<file path="src/rtl/string_buffer.sv">
// rtl/string_buffer.sv - editable character line buffer with cursor and streaming drain
module string_buffer #(
  parameter int DEPTH = 16,
  parameter int AW    = 4
) (
  input  logic          clk,
  input  logic          i_sclr_n,
  input  logic          i_type,
  input  logic [7:0]    i_asciiex,
  input  logic          i_asciiex_en,
  input  logic          i_ready,
  output logic [7:0]    o_data,
  output logic          o_valid,
  output logic          o_last,
  output logic [7:0]    o_cur_char,
  output logic [AW:0]   o_len,
  output logic [AW:0]   o_cursor,
  output logic          o_full,
  output logic          o_busy,
  output logic          o_err
);

  typedef enum logic {S_EDIT, S_DRAIN} state_t;

  localparam logic [1:0]    C_RIGHT   = 2'd0;
  localparam logic [1:0]    C_DOWN    = 2'd1;
  localparam logic [1:0]    C_LEFT    = 2'd2;
  localparam logic [1:0]    C_BKSP    = 2'd3;
  localparam logic [AW:0]   C_DEPTH   = (AW+1)'(DEPTH);
  localparam logic [AW:0]   C_ONE     = (AW+1)'(1);
  localparam logic [AW-1:0] C_IDX_ONE = AW'(1);

  state_t        r_state;
  state_t        w_state_nxt;
  logic [7:0]    r_buf     [DEPTH];
  logic [7:0]    w_buf_nxt [DEPTH];
  logic [AW:0]   r_len;
  logic [AW:0]   w_len_nxt;
  logic [AW:0]   r_cursor;
  logic [AW:0]   w_cursor_nxt;
  logic [AW-1:0] r_idx;
  logic [AW-1:0] w_idx_nxt;
  logic          r_err;
  logic          w_err_nxt;

  logic          w_char_ev;
  logic          w_ctl_ev;
  logic [1:0]    w_code;
  logic          w_accept;
  logic          w_last_beat;

  assign w_char_ev   = i_asciiex_en & ~i_type;
  assign w_ctl_ev    = i_asciiex_en & i_type;
  assign w_code      = i_asciiex[1:0];
  assign w_accept    = (r_state == S_DRAIN) & i_ready;
  assign w_last_beat = ({1'b0, r_idx} == (r_len - C_ONE));

  // Next-state decode: editing operations in EDIT, beat handshake in DRAIN
  always_comb begin
    w_state_nxt  = r_state;
    w_buf_nxt    = r_buf;
    w_len_nxt    = r_len;
    w_cursor_nxt = r_cursor;
    w_idx_nxt    = r_idx;
    w_err_nxt    = 1'b0;

    case (r_state)
      S_EDIT: begin
        if (w_char_ev) begin
          if (r_len == C_DEPTH) begin
            w_err_nxt = 1'b1;
          end else begin
            // open a gap at the cursor by moving the tail up one slot
            for (int i = 1; i < DEPTH; i++) begin
              if (((AW+1)'(i) > r_cursor) && ((AW+1)'(i) <= r_len)) begin
                w_buf_nxt[i] = r_buf[i-1];
              end
            end
            w_buf_nxt[r_cursor[AW-1:0]] = i_asciiex;
            w_len_nxt    = r_len + C_ONE;
            w_cursor_nxt = r_cursor + C_ONE;
          end
        end else if (w_ctl_ev) begin
          case (w_code)
            C_RIGHT: begin
              if (r_cursor < r_len) w_cursor_nxt = r_cursor + C_ONE;
              else                  w_err_nxt    = 1'b1;
            end
            C_LEFT: begin
              if (r_cursor != '0) w_cursor_nxt = r_cursor - C_ONE;
              else                w_err_nxt    = 1'b1;
            end
            C_BKSP: begin
              if (r_cursor != '0) begin
                // close the gap left by the character before the cursor
                for (int i = 0; i < DEPTH - 1; i++) begin
                  if (((AW+1)'(i + 1) >= r_cursor) && ((AW+1)'(i + 1) < r_len)) begin
                    w_buf_nxt[i] = r_buf[i+1];
                  end
                end
                w_len_nxt    = r_len - C_ONE;
                w_cursor_nxt = r_cursor - C_ONE;
              end else begin
                w_err_nxt = 1'b1;
              end
            end
            default: begin
              if (r_len != '0) begin
                w_state_nxt = S_DRAIN;
                w_idx_nxt   = '0;
              end else begin
                w_err_nxt = 1'b1;
              end
            end
          endcase
        end
      end

      default: begin
        if (i_asciiex_en) w_err_nxt = 1'b1;
        if (w_accept) begin
          if (w_last_beat) begin
            w_state_nxt  = S_EDIT;
            w_len_nxt    = '0;
            w_cursor_nxt = '0;
            w_idx_nxt    = '0;
          end else begin
            w_idx_nxt = r_idx + C_IDX_ONE;
          end
        end
      end
    endcase
  end

  // Control state register; reset wins over any strobe or handshake
  always_ff @(posedge clk) begin
    if (!i_sclr_n) begin
      r_state  <= S_EDIT;
      r_len    <= '0;
      r_cursor <= '0;
      r_idx    <= '0;
      r_err    <= 1'b0;
    end else begin
      r_state  <= w_state_nxt;
      r_len    <= w_len_nxt;
      r_cursor <= w_cursor_nxt;
      r_idx    <= w_idx_nxt;
      r_err    <= w_err_nxt;
    end
  end

  // Character storage; contents beyond len are never exposed so no reset is needed
  always_ff @(posedge clk) begin
    if (i_sclr_n) r_buf <= w_buf_nxt;
  end

  assign o_valid    = (r_state == S_DRAIN);
  assign o_busy     = (r_state == S_DRAIN);
  assign o_data     = (r_state == S_DRAIN) ? r_buf[r_idx] : 8'h00;
  assign o_last     = (r_state == S_DRAIN) & w_last_beat;
  assign o_cur_char = (r_cursor < r_len) ? r_buf[r_cursor[AW-1:0]] : 8'h00;
  assign o_len      = r_len;
  assign o_cursor   = r_cursor;
  assign o_full     = (r_len == C_DEPTH);
  assign o_err      = r_err;

endmodule

</file>
<file path="config.mk">
export PLATFORM = ihp-sg13g2
export DESIGN_NAME = string_buffer
export DESIGN_NICKNAME = d
export VERILOG_FILES = /design/src/rtl/string_buffer.sv
export SDC_FILE = /design/constraint.sdc
export NUM_CORES = 1
export LEC_CHECK = 0
export BUFFER_PORTS_ARGS = -buffer_cell sg13g2_buf_2
export CORE_MARGIN = 22
export CORE_UTILIZATION = 43
export DETAILED_ROUTE_END_ITERATION = 6
export GPL_ROUTABILITY_DRIVEN = 0
export PLACE_DENSITY = 0.65
export RECOVER_POWER = 50
export SETUP_SLACK_MARGIN = 0.4
export SKIP_LAST_GASP = 1
export SYNTH_ARGS = -nofsm -noshare
export SYNTH_HDL_FRONTEND = slang
export SYNTH_SLANG_ARGS = --single-unit
</file>
<file path="constraint.sdc">
create_clock -name clk -period 1.8 [get_ports clk]
set_clock_uncertainty 0.05 [all_clocks]
set_input_delay 0.36 -clock clk [delete_from_list [all_inputs] [get_ports clk]]
set_output_delay 0.36 -clock clk [all_outputs]
set_load 0.01 [all_outputs]
</file>
==> results of run 1 <==
cells in the final DEF, fill, tap and decap left out, types with 18 or more instances in the layout:
cell type | synthesis | final
buf_1 | 58 | 171
dfrbpq_1 | 144 | 134
and2_1 | 58 | 48
buf_2 | 48 | 72
a221oi_1 | 69 | 69
a21oi_1 | 85 | 63
nand2_1 | 99 | 49
nor2_2 | 4 | 53
buf_16 | 0 | 44
nor2_1 | 136 | 87
buf_8 | 11 | 126
nand2_2 | 4 | 54
a22oi_1 | 80 | 80
mux2_1 | 57 | 57
tiehi | 1 | 144
nand3_1 | 18 | 18
inv_1 | 30 | 46
mux4_1 | 68 | 68
o21ai_1 | 131 | 131
a21oi_2 | 1 | 23
kinds of logic (layout without fill, tap and decap cells):
group	after synthesis	after routing	synth area share, %
AOI/OAI and AO/OA	375	375	20.19
xor gates and xnor gates	7	7	0.5183
buffers and inverters	164	473	7.728
DFF	144	144	35.99
muxes	125	125	18.49
other	1	144	0.03702
and+or+nand+nor	404	404	17.05
registers in the layout, summed over array words and instances, names as in the netlist:
name	flops
o_len	5
o_cursor	5
o_busy	1
o_err	1
r_buf	128
r_idx	4
metrics by stage:
step	total power, W	hold slack [ns]	utilization [%]	worst slack [ns]	setup TNS, ns
finish	0.01343	0.1373	59.99	-0.1363	-2.253
global route	0.01391	0.1474	59.99	-0.2233	-11.82
detailed placement	0.008727	0.2541	47.72	0.01749	0
CTS	0.01313	0.1085	58.06	-0.1808	-1.895
floorplan	0.007812	0.2221	-	0.3312	0
global placement	0.008669	0.2437	47.72	0.01760	0
cell usage after synthesis (all sizes together):
| library cell | instances | area share, % |
|---|---|---|
| nand2b | 16 | 0.74 |
| nand3b | 3 | 0.19 |
| and2 | 58 | 2.7 |
| and3 | 1 | 0.065 |
| nor4 | 4 | 0.33 |
| mux2 | 57 | 5.3 |
| buf | 132 | 6.8 |
| nand3 | 18 | 0.83 |
| xnor2 | 4 | 0.30 |
| nand2 | 103 | 3.9 |
| dfrbpq | 144 | 36 |
| a221oi | 69 | 5.1 |
| inv | 32 | 0.93 |
| or2 | 13 | 0.60 |
| o21ai | 131 | 6.1 |
| mux4 | 68 | 13 |
| or4 | 2 | 0.15 |
| nor2b | 22 | 1.0 |
| or3 | 2 | 0.13 |
| a22oi | 80 | 4.4 |
| a21o | 9 | 0.58 |
| xor2 | 3 | 0.22 |
| nor2 | 140 | 5.3 |
| and4 | 1 | 0.074 |
| nor3 | 17 | 0.86 |
| nand4 | 4 | 0.22 |
| tiehi | 1 | 0.037 |
| a21oi | 86 | 4.0 |
power breakdown:
| part | switching [W] | total [W] | internal [W] |
|---|---|---|---|
| sequential | 0.000810 | 0.00620 | 0.00539 |
| combinational | 0.00153 | 0.00331 | 0.00178 |
| clock | 0.00126 | 0.00392 | 0.00266 |
| total | 0.00359 | 0.0134 | 0.00983 |
worst register-to-register path: stages, from the launching register on:
cell,delay (ns)
dfrbpq_2,0.20
buf_1,0.08
nor4_2,0.20
buf_2,0.13
and3_1,0.11
a221oi_1,0.05
buf_1,0.10
buf_1,0.06
buf_1,0.06
buf_1,0.06
or4_1,0.18
buf_8,0.09
a21oi_2,0.14
and4_1,0.18
nor3_1,0.05
layout make-up:
type	instances	area [µm²]
timing repair buffer	376	5532
multi-input combinational	911	11640
sequential	144	7073
clock buffer	49	1504
fill	2243	18050
clock inverter	16	87.09
tie	144	1045
inverter	32	185.1
worst paths after layout:
kind                                       to  slack, ns  cells past startpoint
worst max-delay path            o_cur_char[0]      -0.14                      6
worst min-delay path                    o_err       0.14                      3
worst max register to register    o_cursor[3]      -0.08                     14
worst min register to register      r_buf[61]       0.27                      2
routing by layer:
layer	routed length (µm)	GRT usage, %	part of all wire, %	vias up
Metal4	5687	1.498	10	6
Metal1	-	-	-	5413
Metal3	23850	16.54	42	675
Metal2	27030	27.41	48	5471
Metal5	70	0	0.12	-
timing repair:
item                                   CTS  global route
endpoints found under the hold margin    0             0
hold buffers                             0             0
setup endpoints to repair              163           164
gates resized for setup                327           103
pin swaps                              113            43
setup buffers                          103            24
==> summary.txt, run 1 <==
Delay-heaviest family, CP - multiplexers
Initial standard-cell utilization of the core - 43.46%
Maximum capacitance violations - 0
Final clock period utilization by the worst path - 107.6%
Max Transition Viols Final - 0
Instance count after placement with tap cells included - 1,480
Setup repair after global routing missed its margin - yes
Pwr Density - 496.2 nW/µm²
Pin count of the biggest net entering global routing - 17
Slowest stage cell, crit path - mux4_1
Category of the worst setup path capture point - output port
Critical-path maximum fanout - 6
Number of clock sinks - 144
Via total after detailed routing - 11.57k
Deepest clock path buffer count - 3
Post-Route WL - 56,640 µm
Number of primary I/O pins - 44
Clock edge transition at the registers on the reported setup and hold paths - 0.03 ns
Detailed Route Iter0 Violations - 966
Crit Path Category - register to output port
Max-fanout violation count - 1
Die outline height - 257.5 µm
Period minus WS final - 1.936 ns
Mean number of vias per cell - 6.917
DRC violation count after routing - 0
# setup viols final - 61
Sequential-to-total area share from yosys stat - 35.99%
Row count - 56
Global-route wire length before repair - 83,090 µm
Vias in the first global route - 10.99k
Number of antenna violations at the first check in global routing - 0
Layout cell share with drive strength beyond 1 - 25.78%
Post-detailed-route count of antenna-violating nets - 0
# nets final - 1,671
Largest vdd supply drop - 8.305 mV
Start point of the critical path - o_cursor[0]
Violated checks - max-fanout violations, negative setup slack
Synthesis-stage register bit count - 144
Core area - 45,110 µm²
Instance count of the mapped netlist - 1,220
Horizontal die dimension - 257.5 µm
Clk Tree Root Cell - buf_8
Finished layout cell area - 27,070 µm²
Number of well taps - 0
CP startpoint kind - register
Total leakage power - 1373 nW
Sequence of cells on the critical path - buf_8 > buf_8 > mux4_1 > mux4_1 > and2_1 > buf_2
All-layer global routing usage - 11.02%
Port bufs - 43
Final Hold Violating Endpoints - 0
Worst Tran Pin Value - 0.3721 ns
Number of H-tree branching levels - 5
Reg-to-reg critical path startpoint - o_len[1]
Area growth from synthesis to layout - 38.04%
CTS tree - built
Count of antenna diodes in the layout - 0
Final HPWL from detailed placement - 42,000 µm
Largest incremental delay on the critical path - 0.27 ns
Leftover overflow at the end of global routing - 0
Total Die Area - 66,320 µm²
Hold crit path type - input pin to register
Clock latency on the worst-skew pair - 0.38 ns
Rel. slew slack - 85.16%
Area after detailed placement - 21,530 µm²
Final Non-Filler Cells - 1,672
Summed instance area of the synthesized netlist - 19,610 µm²
Minimum setup slack in the final design - -0.1363 ns
Arrival time worst endpoint - 1.53 ns
TritonCTS buffer count - 49
Routed wire per std cell - 33.87 µm
Maximum operating frequency - 516.5 MHz
Number of warnings issued by yosys - 1
Launch point of the worst hold path - i_asciiex_en
Number of distinct library cells after synthesis - 38
CP Buf/Inv Count - 3
Required time reported for the critical path endpoint - 1.39 ns
Synthesized area divided by synthesized cell count - 16.07 µm²
Iteration count of the initial detailed-routing pass - 5
Result of the run - complete, but fails checks
(Power assumes the default switching activity.)
==> inputs of run 2 (changes only) <==
--- a/config.mk
+++ b/config.mk
@@ -6,7 +6,7 @@
 export NUM_CORES = 1
 export LEC_CHECK = 0
 export BUFFER_PORTS_ARGS = -buffer_cell sg13g2_buf_2
-export CORE_MARGIN = 22
+export CORE_MARGIN = 24
 export CORE_UTILIZATION = 43
 export DETAILED_ROUTE_END_ITERATION = 6
 export GPL_ROUTABILITY_DRIVEN = 0
==> summary.txt, run 2 (synthesized netlist as in run 1, its figures left out) <==
Result of the run - complete, but fails checks
Violated checks - max-fanout violations, negative setup slack
All-layer global routing usage - 10.73%
Most used cell, CP - buf_1
Deepest clock path buffer count - 3
TritonCTS buffer count - 49
Post-Route WL - 58,050 µm
Layout cell share with drive strength beyond 1 - 25.01%
Final Hold Violating Endpoints - 0
Metal2 wire length - 27,460 µm
Leftover overflow at the end of global routing - 0
Length of routed Metal4 wiring - 5855 µm
Maximum capacitance violations - 0
Rel. slew slack - 83.75%
Sequence of cells on the critical path - buf_8 > buf_8 > nor4_2 > buf_2 > and3_1 > a221oi_1 > buf_1 > buf_1 > buf_1 > buf_1 > or4_1 > a21oi_2 > buf_2 > nand2b_1 > a21oi_2
Number of clock sinks - 144
Slowest stage cell, crit path - or4_1
Die outline height - 261.5 µm
Vias in the first global route - 11.03k
# nets final - 1,682
Final HPWL from detailed placement - 42,330 µm
Number of H-tree branching levels - 5
Mean number of vias per cell - 7.026
Maximum operating frequency - 507.8 MHz
Total Die Area - 68,400 µm²
Count of antenna diodes in the layout - 0
CTS tree - built
Horizontal die dimension - 261.5 µm
Biggest register - r_buf
Minimum setup slack in the final design - -0.1691 ns
Final clock period utilization by the worst path - 109.4%
Post-layout utilization of the core - 60.51%
Commonest cells after routing, fill and taps aside - buf_1, tiehi, dfrbpq_1, o21ai_1, buf_8
Port bufs - 43
Largest incremental delay on the critical path - 0.26 ns
# setup viols final - 31
Required time reported for the critical path endpoint - 2.00 ns
Pin count of the biggest net entering global routing - 17
Clock edge transition at the registers on the reported setup and hold paths - 0.03 ns
Arrival time worst endpoint - 2.17 ns
Category of the worst setup path capture point - register
Crit Path Category - register to register
Setup repair after global routing missed its margin - yes
Finished layout cell area - 26,810 µm²
Total leakage power - 1326 nW
Metal3 routed wirelength - 24,650 µm
CP startpoint kind - register
CP Buf/Inv Count - 8
Initial standard-cell utilization of the core - 44.25%
Clk Tree Root Cell - buf_8
Sum of negative setup slack - -3.076 ns
Clock latency on the worst-skew pair - 0.37 ns
Routed wire per std cell - 34.49 µm
Core area - 44,310 µm²
Delay-heaviest family, CP - buffers and inverters
Area growth from synthesis to layout - 36.74%
Most common library cell in the layout ignoring fill and taps - buf_1
Area after detailed placement - 21,850 µm²
Pwr Density - 502.6 nW/µm²
Max Transition Viols Final - 0
Hold crit path type - input pin to register
Global-route wire length before repair - 84,610 µm
Period minus WS final - 1.969 ns
Instance count after placement with tap cells included - 1,492
Detailed Route Iter0 Violations - 1,135
Post-detailed-route count of antenna-violating nets - 0
Number of flip-flops under the largest register name - 128
Via total after detailed routing - 11.82k
Iteration count of the initial detailed-routing pass - 5
Number of well taps - 0
Number of antenna violations at the first check in global routing - 0
DRC violation count after routing - 0
Number of buffers added to fix hold violations after cts - 0
Row count - 55
Worst Tran Pin Value - 0.4074 ns
Critical-path maximum fanout - 6
Largest vdd supply drop - 22.32 mV
Max-fanout violation count - 1
Number of primary I/O pins - 44
Final Non-Filler Cells - 1,683
==> run 2: stage by stage <==
| stage | setup WS (ns) | power [W] | hold WS (ns) |
|---|---|---|---|
| after global routing | -0.2582 | 0.01394 | 0.1124 |
| after detailed placement | 0.0007266 | 0.008790 | 0.2458 |
| after global placement | 0.03307 | 0.008734 | 0.2397 |
| after floorplan | 0.3312 | 0.007812 | 0.2221 |
| after CTS | -0.1536 | 0.01315 | 0.1004 |
| final | -0.1691 | 0.01347 | 0.1338 |
==> run 2: worst paths after layout <==
kind | start | end | slack, ns | cells after the start
setup / recovery | o_len[1] | o_cursor[4] | -0.17 | 15
hold / removal | i_asciiex_en | o_err | 0.13 | 3
setup reg to reg | o_len[1] | o_cursor[4] | -0.17 | 15
hold reg to reg | r_buf[61] | r_buf[61] | 0.26 | 2
==> run 2: report_power, final <==
| part | switching [W] | internal (W) |
|---|---|---|
| Clock | 0.00129 | 0.00266 |
| Combinational | 0.00155 | 0.00176 |
| Sequential | 0.000825 | 0.00539 |
==> run 2: per-layer routing <==
metal	part of all wire, %	vias up	track usage, %
Metal4	10	19	1.069
Metal2	47	5529	26.57
Metal5	0.14	-	0.01507
Metal3	42	826	16.42
Metal1	-	5450	-
==> run 2: area by class of cell <==
class	count	area [µm²]
clock buffers	49	1504
clock inverters	16	87.09
fillers	2223	17500
inverters	32	183.3
multi-input cells	911	11600
flip-flops and latches	144	7073
tie cells	144	1045
repair buffers	387	5316
==> run 2: what timing repair did <==
| item | CTS | global route |
|---|---|---|
| setup buffers | 83 | 43 |
| pin swaps | 86 | 53 |
| endpoints found under the hold margin | 0 | 0 |
| cloned | 0 | 0 |
| gates resized for setup | 263 | 91 |
| setup endpoints to repair | 162 | 163 |
==> run 2: worst register-to-register path, stage by stage (launching register included) <==
cell and delay (ns):
dfrbpq_2 0.24, buf_8 0.11, buf_8 0.07, nor4_2 0.11
buf_2 0.13, and3_1 0.11, a221oi_1 0.06, buf_1 0.10
buf_1 0.06, buf_1 0.06, buf_1 0.06, or4_1 0.26
a21oi_2 0.14, buf_2 0.12, nand2b_1 0.08, a21oi_2 0.07
==> inputs of run 3 (changes only) <==
--- a/config.mk
+++ b/config.mk
@@ -5,7 +5,9 @@
 export SDC_FILE = /design/constraint.sdc
 export NUM_CORES = 1
 export LEC_CHECK = 0
+export ABC_AREA = 1
 export BUFFER_PORTS_ARGS = -buffer_cell sg13g2_buf_2
+export CAP_MARGIN = 20
 export CORE_MARGIN = 24
 export CORE_UTILIZATION = 43
 export DETAILED_ROUTE_END_ITERATION = 6
@@ -13,7 +15,6 @@
 export PLACE_DENSITY = 0.65
 export RECOVER_POWER = 50
 export SETUP_SLACK_MARGIN = 0.4
-export SKIP_LAST_GASP = 1
 export SYNTH_ARGS = -nofsm -noshare
 export SYNTH_HDL_FRONTEND = slang
 export SYNTH_SLANG_ARGS = --single-unit
==> summary.txt, run 3 <==
Leftover overflow at the end of global routing - 0
Result of the run - complete, but fails checks
Sequential-to-total area share from yosys stat - 35.02%
Final clock period utilization by the worst path - 107.7%
Horizontal die dimension - 264.5 µm
Reg2reg path depth - 15
Category of the worst setup path capture point - output port
Number of antenna violations at the first check in global routing - 0
Top routing layer in use - Metal5
Ranking of synthesized cells by instance count - nand2_1, o21ai_1, a22oi_1, dfrbpq_1, inv_1
Number of clock sinks - 144
Routed wire per std cell - 32.08 µm
Number of flip-flops under the largest register name - 128
Row count - 56
Cells taking the most area after synthesis - dfrbpq_1, o21ai_1, nand2_1
Final Non-Filler Cells - 2,122
Pin count of the biggest net entering global routing - 17
Vias in the first global route - 13.01k
Commonest cells after routing, fill and taps aside - o21ai_1, nand2_1, a22oi_1, buf_1, tiehi
Clk Tree Root Cell - buf_8
Iteration count of the initial detailed-routing pass - 5
# nets final - 2,121
Setup repair after global routing missed its margin - yes
Pwr Density - 489.6 nW/µm²
Reg-to-reg critical path startpoint - o_len[3]
Post-layout utilization of the core - 62.10%
Period minus WS final - 1.939 ns
Clock edge transition at the registers on the reported setup and hold paths - 0.03 ns
Most common library cell in the layout ignoring fill and taps - o21ai_1
Rel. slew slack - 87.15%
Worst Tran Pin Value - 0.3222 ns
Hold crit path type - input pin to register
Instance count after placement with tap cells included - 1,899
Mean number of vias per cell - 6.826
Internal reg-to-reg setup slack - -0.07 ns
Maximum operating frequency - 515.8 MHz
Minimum setup slack in the final design - -0.1387 ns
Post-detailed-route count of antenna-violating nets - 0
Via total after detailed routing - 14.49k
Cell type with the highest aggregate area in the netlist - dfrbpq_1
Number of buffers added to fix hold violations after cts - 0
Final Hold Violating Endpoints - 0
Synthesis-stage register bit count - 144
Core area - 45,720 µm²
Layout cell share with drive strength beyond 1 - 27.10%
Maximum capacitance violations - 0
Largest vdd supply drop - 26.04 mV
TritonCTS buffer count - 49
Global-route wire length before repair - 97,500 µm
DRC violation count after routing - 0
Die outline height - 264.5 µm
Launch point of the worst hold path - i_sclr_n
Metal3 routed wirelength - 29,530 µm
Final HPWL from detailed placement - 49,040 µm
Metal2 wire length - 29,400 µm
Max Transition Viols Final - 0
CP startpoint kind - register
Detailed Route Iter0 Violations - 1,607
Arrival time worst endpoint - 1.53 ns
Total Die Area - 69,940 µm²
Destination of the worst register-to-register timing path - r_buf[7]
Most repeated cell in the gate-level netlist after synthesis - nand2_1
Number of warnings issued by yosys - 1
Total leakage power - 1321 nW
Post-layout total power - 0.01390 W
Crit Path Category - register to output port
Number of well taps - 0
Number of cells on the worst hold path - 3
Length of routed Metal4 wiring - 8912 µm
Synthesized area divided by synthesized cell count - 12.69 µm²
Required time reported for the critical path endpoint - 1.39 ns
End point of the most critical hold path - o_cursor[4]
Port bufs - 43
Number of primary I/O pins - 44
Post-Route WL - 68,070 µm
Summed instance area of the synthesized netlist - 20,150 µm²
Clock latency on the worst-skew pair - 0.38 ns
Count of antenna diodes in the layout - 0
All-layer global routing usage - 12.24%
Critical-path maximum fanout - 7
CTS tree - built
Initial standard-cell utilization of the core - 44.07%
Deepest clock path buffer count - 3
Number of distinct library cells after synthesis - 32
Number of H-tree branching levels - 5
Biggest register - r_buf
# setup viols final - 23
Top cell type's share of synthesized area - 35.02%
Worst hold slack - 0.1298 ns
Instance count of the mapped netlist - 1,588
Ys flop type - dfrbpq_1
Violated checks - max-fanout violations, negative setup slack
Area growth from synthesis to layout - 40.92%
Max-fanout violation count - 1
[run 3: cell types whose count changed after synthesis, moves of 30 or more]
cell,delta
a221oi_1,-53
a22oi_1,+118
and2_1,-57
buf_2,-31
inv_1,+64
mux2_1,-55
mux4_1,-68
nand2_1,+212
nand2_2,+30
nand2b_1,+40
nand3_1,+67
nor2_1,-58
o21ai_1,+122
[run 3: timing repair]
action,CTS,global route
endpoints found under the hold margin,0,0
resized for setup,379,147
endpoints found under the setup margin,159,164
pin swaps,167,110
setup buffers,130,28
[run 3: worst max-delay path: stages (launching register included)]
cell,delay (ns)
dfrbpq_1,0.24
inv_4,0.05
nand2_2,0.06
inv_2,0.04
buf_8,0.09
buf_16,0.08
a22oi_1,0.13
nand2_2,0.12
a22oi_1,0.15
a21oi_2,0.09
buf_2,0.10
[run 3: cell families after synthesis]
logic type	after synthesis	synth area share [%]
and+or+nand+nor	637	26.01
buffers and inverters	239	10.78
other	1	0.03603
muxes	2	0.1802
DFF	144	35.02
xor gates and xnor gates	7	0.5045
AOI/OAI and AO/OA	558	27.47
[run 3: final cells by class]
type,instances,area (µm²)
fill,2374,17330
multi-input combinational,1204,11580
sequential,144,7065
timing repair buffer,448,6325
clock buffer,49,1504
tie,144,1045
inverter,117,782.0
clock inverter,16,87.09
[run 3: metrics by stage]
stage               setup slack, ns  instance area (µm²)  setup TNS, ns
floorplan                    0.3820                21230              0
global placement            0.03254                22350              0
detailed placement         -0.02965                22350       -0.04537
CTS                         -0.1760                27270         -1.860
global route                -0.2711                28390         -12.03
finish                      -0.1387                28390         -1.982
[run 3: how the worst max path moves through the flow]
stage,startpoint,endpoint,slack (ns),cells after the start
6_report,o_cursor[0],o_cur_char[6],-0.14,10
5_1_grt,r_idx[2],o_data[2],-0.27,9
4_1_cts,r_idx[2],o_data[2],-0.18,9
3_5_place_dp,i_asciiex_en,r_buf[86],-0.03,10
3_3_place_gp,i_asciiex_en,r_buf[84],0.03,10
2_1_floorplan,o_cursor[1],r_buf[15],0.38,15
[run 3: report_power, final]
part | switching, W | internal [W]
sequential | 0.000875 | 0.00554
clock | 0.00128 | 0.00266
combinational | 0.00199 | 0.00156
[run 3: per-layer routing]
layer | up-vias | global-route usage (%)
Metal3 | 1237 | 19.43
Metal4 | 35 | 1.275
Metal1 | 6590 | -
Metal2 | 6623 | 29.35
Metal5 | - | 0.004974
